**config.mk**
```make
export PLATFORM = ihp-sg13g2
export DESIGN_NAME = ts_sync_framer_flat
export DESIGN_NICKNAME = d
export VERILOG_FILES = /design/src/rtl/ts_sync_framer_if.sv /design/src/rtl/ts_sync_framer.sv /design/src/flat_wrapper.sv
export SDC_FILE = /design/constraint.sdc
export NUM_CORES = 1
export LEC_CHECK = 0
export ABC_AREA = 1
export BUFFER_PORTS_ARGS = -buffer_cell sg13g2_buf_2
export CAP_MARGIN = 20
export CORE_ASPECT_RATIO = 0.75
export CORE_MARGIN = 18
export CORE_UTILIZATION = 25
export CTS_CLUSTER_SIZE = 5
export DETAILED_ROUTE_END_ITERATION = 10
export GPL_ROUTABILITY_DRIVEN = 0
export HOLD_SLACK_MARGIN = 0.12
export MAX_ROUTING_LAYER = Metal4
export SETUP_SLACK_MARGIN = 0.15
export SYNTH_ARGS = -nofsm -noshare
export SYNTH_HDL_FRONTEND = slang
export SYNTH_SLANG_ARGS = --single-unit
export TNS_END_PERCENT = 50
```
**constraint.sdc**
```tcl
create_clock -name clk -period 1.9 [get_ports clk]
set_input_delay 0.57 -clock clk [delete_from_list [all_inputs] [get_ports clk]]
set_output_delay 0.57 -clock clk [all_outputs]
set_load 0.01 [all_outputs]
```
**src/rtl/ts_sync_framer_if.sv**
```systemverilog
// Byte-stream in / framed-stream out bundle for one TS framer instance.
interface ts_sync_framer_if #(
    parameter int DATA_WIDTH = 8,
    parameter int CNT_WIDTH  = 16
);
    logic [DATA_WIDTH-1:0] byte_in;
    logic                  byte_valid;
    logic [DATA_WIDTH-1:0] data_out;
    logic                  data_valid;
    logic                  sop;
    logic                  eop;
    logic                  locked;
    logic [CNT_WIDTH-1:0]  pkt_count;
    logic [CNT_WIDTH-1:0]  sync_err_count;

    modport master (
        output byte_in, byte_valid,
        input  data_out, data_valid, sop, eop, locked, pkt_count, sync_err_count
    );

    modport slave (
        input  byte_in, byte_valid,
        output data_out, data_valid, sop, eop, locked, pkt_count, sync_err_count
    );
endinterface

```
**src/rtl/ts_sync_framer.sv**
```systemverilog
// MPEG-2 TS framer: hunts for 0x47 at PKT_LEN spacing, locks, flywheels through
// corrupted syncs and forwards whole packets with sop/eop and QoS counters.
module ts_sync_framer #(
    parameter int                    DATA_WIDTH   = 8,
    parameter int                    PKT_LEN      = 188,
    parameter logic [DATA_WIDTH-1:0] SYNC_BYTE    = 8'h47,
    parameter int                    LOCK_COUNT   = 3,
    parameter int                    UNLOCK_COUNT = 3,
    parameter int                    CNT_WIDTH    = 16
) (
    input logic clk,
    input logic rst,
    ts_sync_framer_if.slave ts
);
    localparam int POS_W = $clog2(PKT_LEN);
    localparam int GW    = $clog2(LOCK_COUNT + 1);
    localparam int MW    = $clog2(UNLOCK_COUNT + 1);

    localparam logic [POS_W-1:0] LAST_POS = POS_W'(PKT_LEN - 1);
    localparam logic [GW-1:0]    LOCK_C   = GW'(LOCK_COUNT);
    localparam logic [MW-1:0]    UNLOCK_C = MW'(UNLOCK_COUNT);

    localparam logic [1:0] ST_HUNT   = 2'd0;
    localparam logic [1:0] ST_VERIFY = 2'd1;
    localparam logic [1:0] ST_LOCKED = 2'd2;

    logic [1:0]            state_q, state_d;
    logic [POS_W-1:0]      pos_q, pos_d;
    logic [GW-1:0]         good_q, good_d;
    logic [MW-1:0]         miss_q, miss_d;
    logic [DATA_WIDTH-1:0] data_q, data_d;
    logic                  dv_q, dv_d, sop_q, sop_d, eop_q, eop_d;
    logic [CNT_WIDTH-1:0]  pkt_q, pkt_d, err_q, err_d;

    logic             is_sync, at_sync, fwd, bad;
    logic [POS_W-1:0] pos_nxt;
    logic [GW-1:0]    good_inc;
    logic [MW-1:0]    miss_inc;

    assign is_sync  = (ts.byte_in == SYNC_BYTE);
    assign at_sync  = (pos_q == '0);
    assign pos_nxt  = (pos_q == LAST_POS) ? '0 : pos_q + 1'b1;
    assign good_inc = good_q + 1'b1;
    assign miss_inc = miss_q + 1'b1;

    always_comb begin
        state_d = state_q;
        pos_d   = pos_q;
        good_d  = good_q;
        miss_d  = miss_q;
        fwd     = 1'b0;
        bad     = 1'b0;
        if (ts.byte_valid) begin
            case (state_q)
                ST_HUNT: begin
                    if (is_sync) begin
                        state_d = ST_VERIFY;
                        good_d  = GW'(1);
                        pos_d   = POS_W'(1);
                    end
                end
                ST_VERIFY: begin
                    pos_d = pos_nxt;
                    if (at_sync) begin
                        if (is_sync) begin
                            good_d = good_inc;
                            if (good_inc == LOCK_C) begin
                                state_d = ST_LOCKED;
                                miss_d  = '0;
                                fwd     = 1'b1;
                            end
                        end else begin
                            // Failed candidate; this byte is deliberately not re-hunted.
                            state_d = ST_HUNT;
                            good_d  = '0;
                            pos_d   = '0;
                        end
                    end
                end
                ST_LOCKED: begin
                    pos_d = pos_nxt;
                    fwd   = 1'b1;
                    if (at_sync) begin
                        if (is_sync) begin
                            miss_d = '0;
                        end else begin
                            bad = 1'b1;
                            if (miss_inc == UNLOCK_C) begin
                                state_d = ST_HUNT;
                                pos_d   = '0;
                                good_d  = '0;
                                miss_d  = '0;
                                fwd     = 1'b0;
                            end else begin
                                miss_d = miss_inc;
                            end
                        end
                    end
                end
                default: state_d = ST_HUNT;
            endcase
        end
    end

    always_comb begin
        data_d = fwd ? ts.byte_in : data_q;
        dv_d   = fwd;
        sop_d  = fwd && at_sync;
        eop_d  = fwd && (pos_q == LAST_POS);
        pkt_d  = (sop_d && pkt_q != '1) ? pkt_q + 1'b1 : pkt_q;
        err_d  = (bad && err_q != '1) ? err_q + 1'b1 : err_q;
    end

    always_ff @(posedge clk or posedge rst) begin
        if (rst) begin
            state_q <= ST_HUNT;
            pos_q   <= '0;
            good_q  <= '0;
            miss_q  <= '0;
            data_q  <= '0;
            dv_q    <= 1'b0;
            sop_q   <= 1'b0;
            eop_q   <= 1'b0;
            pkt_q   <= '0;
            err_q   <= '0;
        end else begin
            state_q <= state_d;
            pos_q   <= pos_d;
            good_q  <= good_d;
            miss_q  <= miss_d;
            data_q  <= data_d;
            dv_q    <= dv_d;
            sop_q   <= sop_d;
            eop_q   <= eop_d;
            pkt_q   <= pkt_d;
            err_q   <= err_d;
        end
    end

    assign ts.data_out       = data_q;
    assign ts.data_valid     = dv_q;
    assign ts.sop            = sop_q;
    assign ts.eop            = eop_q;
    assign ts.locked         = (state_q == ST_LOCKED);
    assign ts.pkt_count      = pkt_q;
    assign ts.sync_err_count = err_q;
endmodule

```
**src/flat_wrapper.sv**
```systemverilog
// flat-port wrapper written by rule: the top's interface ports become plain ports
module ts_sync_framer_flat 
#(
    parameter int                    DATA_WIDTH   = 8,
    parameter int                    PKT_LEN      = 188,
    parameter logic [DATA_WIDTH-1:0] SYNC_BYTE    = 8'h47,
    parameter int                    LOCK_COUNT   = 3,
    parameter int                    UNLOCK_COUNT = 3,
    parameter int                    CNT_WIDTH    = 16
)
  (clk, rst, ts_byte_in, ts_byte_valid, ts_data_out, ts_data_valid, ts_sop, ts_eop, ts_locked, ts_pkt_count, ts_sync_err_count);
  ts_sync_framer_if #(.DATA_WIDTH(DATA_WIDTH), .CNT_WIDTH(CNT_WIDTH)) ts_i ();
  input logic clk;
  input logic rst;
  input wire logic [$bits(ts_i.byte_in)-1:0] ts_byte_in;
  input wire logic [$bits(ts_i.byte_valid)-1:0] ts_byte_valid;
  output wire logic [$bits(ts_i.data_out)-1:0] ts_data_out;
  output wire logic [$bits(ts_i.data_valid)-1:0] ts_data_valid;
  output wire logic [$bits(ts_i.sop)-1:0] ts_sop;
  output wire logic [$bits(ts_i.eop)-1:0] ts_eop;
  output wire logic [$bits(ts_i.locked)-1:0] ts_locked;
  output wire logic [$bits(ts_i.pkt_count)-1:0] ts_pkt_count;
  output wire logic [$bits(ts_i.sync_err_count)-1:0] ts_sync_err_count;
  assign ts_i.byte_in = ts_byte_in;
  assign ts_i.byte_valid = ts_byte_valid;
  assign ts_data_out = ts_i.data_out;
  assign ts_data_valid = ts_i.data_valid;
  assign ts_sop = ts_i.sop;
  assign ts_eop = ts_i.eop;
  assign ts_locked = ts_i.locked;
  assign ts_pkt_count = ts_i.pkt_count;
  assign ts_sync_err_count = ts_i.sync_err_count;
  ts_sync_framer #(.DATA_WIDTH(DATA_WIDTH), .PKT_LEN(PKT_LEN), .SYNC_BYTE(SYNC_BYTE), .LOCK_COUNT(LOCK_COUNT), .UNLOCK_COUNT(UNLOCK_COUNT), .CNT_WIDTH(CNT_WIDTH)) u_core (.clk(clk), .rst(rst), .ts(ts_i));
endmodule
```
==> results.md, run 1 <==
- Outcome: finished with violations
- Failing checks: max-fanout violations
- DR WL Metal3: 4760 um
- Syn nets: 377
- Max-fanout violation count: 1
- Area growth from synthesis to layout: 30.7%
- Area of the core: 0.0213 mm^2
- Die Y: 165 um
- RSZ-0062 raised after global routing: no
- Max Cap Viol: 0
- Kind of critical path: register to register
- Max IR drop VDD: 0.0104 V
- YS warnings: 1
- Final ANT Viol Nets: 0
- DR vias: 2,819
- Minimum clock period: 1.65 ns
- Final wirelength: 11,400 um
- Share of layout cells above drive strength 1: 23.5%
- Area after DPL: 0.00622 mm^2
- Tapcell Cnt: 0
- Slew headroom: 88.8%
- WP data required: 2.07 ns
- H-tree depth: 4
- Die area: 0.0341 mm^2
- Sequential-to-total area share from yosys stat: 50.7%
- Worst hold path class: register to register
- FF+latch count, synth: 57
- Lkg Pwr: 921 nW
- Count of final setup violators: 0
- CTS Buf Count: 17
- DRC: 0
- WP data arrival: 1.83 ns
- Total power: 4.53 mW
- Crit path launch type: register
- Hold_buf cts: 0
- Worst skew pair latency: 0.29 ns
- Critical path peak fanout: 5
- All-Layer GR Usage: 6.36%
- Total gr overflow: 0
- Final HPWL DP: 8800 um
- Synth Instances: 366
- Starting Density: 25.8%
- Die Wd: 207 um
- DR WL Metal4: 483 um
- Mean Syn Cell Area: 15.0 um^2
- Worst Setup SP: u_core.ts.pkt_count[0]
- PortBufs: 54
- Worst-path clk slew: 0.03 ns
- CTS tree: done
- P per Cell Area: 629 mW/mm^2
- Final Hold Vio Count: 0
- Largest net degree at the start of global routing: 17
- Tcrit/Tclk final: 87.1%
- Worst-margin pin slew: 0.282 ns
- Setup Skew: 0.00308 ns
- Pins over their slew limit: 0
- CP Capture Type: register
- Ant diodes: 0
- WL/cell: 23.2 um
- Hold Crit Start: u_core.ts.data_out[2]
- First-pass GRT wire length: 17,800 um
- Fill cells: 1,407
- Vias per cell: 5.72
- Final instance area: 0.00720 mm^2
- Synth Cell Area: 0.00551 mm^2
- RR Startpoint: u_core.ts.pkt_count[0]
- First DRT Iteration DRCs: 135
- Setup_tns: 0 ns
- Vias in the first global route: 2,771
- Drt pass-1 iters: 4
- Fmax: 0.604 GHz
- Nets: 499
- Root Driver: buf_8
- Initial antenna violation count: 0
- Worst setup margin: 0.246 ns
- Clock Path Buffers: 2
- Worst slack at placement: -0.00576 ns
- Distinct cells, synth: 26
- Row Count: 33
- I/O pin cnt: 55
- Clk sink count: 57
- Wl on Metal2: 6200 um
## cell usage after synthesis
cell	instances	area share [%]
nand2_2	15	3.0
buf_1	4	0.53
dfrbpq_1	57	51
nor2_1	33	4.3
nand2b_1	1	0.16
xor2_1	7	1.8
a22oi_1	3	0.59
nor4_1	3	0.59
nor3_1	12	2.0
nor2b_2	4	0.92
buf_2	2	0.33
nor2_2	1	0.20
nor2b_1	3	0.49
a21oi_1	10	1.6
nor3_2	5	1.5
inv_1	55	5.4
nand4_1	12	2.4
o21ai_1	14	2.3
buf_8	1	0.43
buf_4	1	0.26
xnor2_1	9	2.4
nand3_1	40	6.6
a21o_1	2	0.46
mux2_1	6	2.0
nand2_1	63	8.3
nand3b_1	3	0.69
## per-stage QoR
stage | hold slack, ns | cells | utilization, %
floorplan | 0.275 | 366 | -
global placement | 0.286 | 451 | 29.2
detailed placement | 0.290 | 451 | 29.2
CTS | 0.298 | 479 | 33.1
global route | 0.304 | 493 | 33.8
finish | 0.296 | 493 | 33.8
## repair_timing
action	in CTS	in global routing
pin swaps	3	7
setup buffers	4	14
resized for setup	1	10
endpoints found under the setup margin	21	35
endpoints found under the hold margin	0	0
## worst paths after layout
check,cells past startpoint,end,slack [ns]
min reg2reg,2,u_core.ts.data_out[2],0.30
max reg2reg,16,u_core.ts.pkt_count[0],0.25
min in group asynchronous,2,u_core.ts.pkt_count[8],0.56
max,16,u_core.ts.pkt_count[0],0.25
max in group asynchronous,4,u_core.pos_q[7],0.89
min,2,u_core.ts.data_out[2],0.30
## cells by family (layout without fill, tap and decap cells)
| kind of cell | count (synthesis) | count (layout) | synth area share [%] |
|---|---|---|---|
| compound gates | 29 | 29 | 5.01 |
| xor+xnor | 16 | 16 | 4.22 |
| mux | 6 | 6 | 1.98 |
| simple gates | 195 | 195 | 31.1 |
| flops | 57 | 57 | 50.7 |
| buf+inv | 63 | 190 | 6.99 |
## report_power, final
group	internal, mW	switching [mW]	total, mW
logic	0.310	0.419	0.729
clock network	1.27	0.473	1.74
registers	1.95	0.110	2.06
## worst max-delay path: stages (launching register included)
cell	delay, ns
dfrbpq_2	0.21
nand2_2	0.07
nor2b_2	0.08
nand2_2	0.07
nor2b_2	0.08
nand3_1	0.13
nor2b_2	0.09
nand2_2	0.07
nor2b_2	0.08
nand2_2	0.08
nor3_2	0.11
nand3_1	0.11
buf_1	0.09
nand2_2	0.07
buf_4	0.12
nand2_1	0.05
nand2_1	0.04
## state kept, by name, indices dropped and copies added, names as in the netlist
name / cells
u_core.ts.pkt_count: 16
u_core.ts.sync_err_count: 16
u_core.pos_q: 8
u_core.ts.data_out: 8
u_core.good_q: 2
u_core.miss_q: 2
u_core.state_q: 2
u_core.ts.data_valid: 1
u_core.ts.eop: 1
u_core.ts.sop: 1
## cell usage in the layout (no fill, tap or decap)
master    instances
buf_16           16
nand3b_1          3
nor2b_1           3
buf_1            46
nor4_2            1
nor2_2            2
o21ai_1          14
dfrbpq_2          4
nand3_1          40
a21oi_1          10
nand2b_1          1
buf_2            60
nor2_1           32
inv_1            61
a21o_1            2
nand4_1          12
xor2_1            7
nand2_2          17
mux2_1            6
nor3_1           12
nor4_1            2
nor3_2            5
a22oi_1           3
buf_4             4
xnor2_1           9
inv_2             1
nor2b_2           4
dfrbpq_1         53
buf_8             2
nand2_1          61
## final cells by class
class                   instances  area [um^2]  area share [%]
clock buffers                  17          749            10.4
flip-flops and latches         57         2800            38.9
inverters                      55          301            4.18
multi-input cells             246         2350            32.7
repair buffers                111          960            13.3
clock inverters                 7         38.1           0.529
## layer usage
metal / track usage (%) / share of wire [%]
Metal3: 7.06 / 42
Metal4: 0 / 4.2
Metal2: 11.8 / 54
Metal5: - / 0
No activity file was read; power rests on OpenSTA's default activity.
==> inputs of run 2 (changes only) <==
- RECOVER_POWER: unset -> 25
==> results.md, run 2 (synthesis results as in run 1) <==
- Outcome: finished with violations
- Failing checks: max-fanout violations
- Hold_buf cts: 0
- Root Driver: buf_8
- Area of the core: 0.0213 mm^2
- Vias per cell: 5.72
- I/O pin cnt: 55
- Vias in the first global route: 2,771
- Slew headroom: 88.7%
- DRC: 0
- Tcrit/Tclk final: 87.1%
- Leading cell types in the layout, fill and taps excluded: inv_1, nand2_1, buf_2
- Worst skew pair latency: 0.29 ns
- Final Hold Vio Count: 0
- Row Count: 33
- RR Startpoint: u_core.ts.pkt_count[0]
- Final HPWL DP: 8800 um
- Nets: 499
- Area growth from synthesis to layout: 30.7%
- CTS tree: done
- P per Cell Area: 629 mW/mm^2
- Max IR drop VDD: 0.0104 V
- Fmax: 0.605 GHz
- Tapcell Cnt: 0
- H-tree depth: 4
- Crit path launch type: register
- Minimum clock period: 1.65 ns
- Lkg Pwr: 921 nW
- WP data required: 2.07 ns
- DR vias: 2,818
- Kind of critical path: register to register
- Setup Skew: 0.00308 ns
- Worst-path clk slew: 0.03 ns
- Starting Density: 25.8%
- Placed Cells: 451
- Worst Setup SP: u_core.ts.pkt_count[0]
- WL/cell: 23.2 um
- PortBufs: 54
- Largest net degree at the start of global routing: 17
- Worst hold path class: register to register
- Final wirelength: 11,400 um
- First DRT Iteration DRCs: 136
- Die Y: 165 um
- Die Wd: 207 um
- First-pass GRT wire length: 17,800 um
- Fill cells: 1,409
- All-Layer GR Usage: 6.36%
- Initial antenna violation count: 0
- Worst-margin pin slew: 0.282 ns
- Hold Crit Start: u_core.ts.data_out[2]
- Clk sink count: 57
- CTS Buf Count: 17
- Critical path peak fanout: 5
- Ant diodes: 0
- Max-fanout violation count: 1
- Pins over their slew limit: 0
- Max Cap Viol: 0
- CP Capture Type: register
- Most common cell after layout, fill and taps aside: inv_1
- Share of layout cells above drive strength 1: 23.1%
- Setup_tns: 0 ns
- Non-Filler Instances: 493
- Drt pass-1 iters: 4
- Clock Path Buffers: 2
- WP data arrival: 1.83 ns
- Die area: 0.0341 mm^2
- Count of final setup violators: 0
- Final ANT Viol Nets: 0
- Total gr overflow: 0
- RSZ-0062 raised after global routing: no
==> run 2: cell count changes in the layout (fill, tap and decap cells not counted) <==
cell,before,now
buf_1,46,47
buf_2,60,59
inv_1,61,62
inv_2,1,0
==> run 2: critical path, stage by stage, from the launching register on <==
cell and delay, ns:
dfrbpq_2 0.21, nand2_2 0.07, nor2b_2 0.08, nand2_2 0.07
nor2b_2 0.08, nand3_1 0.13, nor2b_2 0.09, nand2_2 0.07
nor2b_2 0.08, nand2_2 0.08, nor3_2 0.11, nand3_1 0.11
buf_1 0.09, nand2_2 0.07, buf_4 0.12, nand2_1 0.05
nand2_1 0.04
==> run 2: metal layers <==
metal	GRT usage [%]	share of wire, %	wire length, um
Metal4	0	4.2	480
Metal2	11.8	54	6200
Metal3	7.06	42	4760
Metal5	-	0	0
==> run 2: stage by stage <==
step | hold WS, ns | cell area, um^2 | power, mW | setup slack (ns) | util [%]
after detailed placement | 0.290 | 6220 | 2.79 | -0.00576 | 29.2
final | 0.296 | 7200 | 4.53 | 0.246 | 33.8
after floorplan | 0.275 | 5520 | 2.48 | 0.151 | -
after CTS | 0.298 | 7050 | 4.54 | 0.160 | 33.1
after global placement | 0.286 | 6220 | 2.77 | 0.0275 | 29.2
after global routing | 0.304 | 7200 | 4.72 | 0.105 | 33.8
==> run 2: area by class of cell <==
cell class	instances	area [um^2]	area share [%]
flip-flops and latches	57	2800	38.9
multi-input cells	246	2350	32.7
repair buffers	111	958	13.3
clock buffers	17	749	10.4
inverters	55	299	4.16
clock inverters	7	38.1	0.530
==> run 2: report_power, final <==
group	internal [mW]	switching, mW
clock network	1.27	0.473
logic	0.310	0.418
registers	1.95	0.109
==> run 2: final timing paths <==
path	to	slack, ns	depth (start not counted)
max reg2reg	u_core.ts.pkt_count[0]	0.25	16
min	u_core.ts.data_out[2]	0.30	2
min in group asynchronous	u_core.ts.pkt_count[8]	0.65	2
max	u_core.ts.pkt_count[0]	0.25	16
max in group asynchronous	u_core.pos_q[7]	0.73	4
min reg2reg	u_core.ts.data_out[2]	0.30	2
==> run 2: repair_timing <==
action | CTS | global route
pin swaps | 3 | 7
gates resized for setup | 1 | 10
hold endpoints to repair | 0 | 0
setup buffers | 4 | 14
endpoints found under the setup margin | 21 | 35
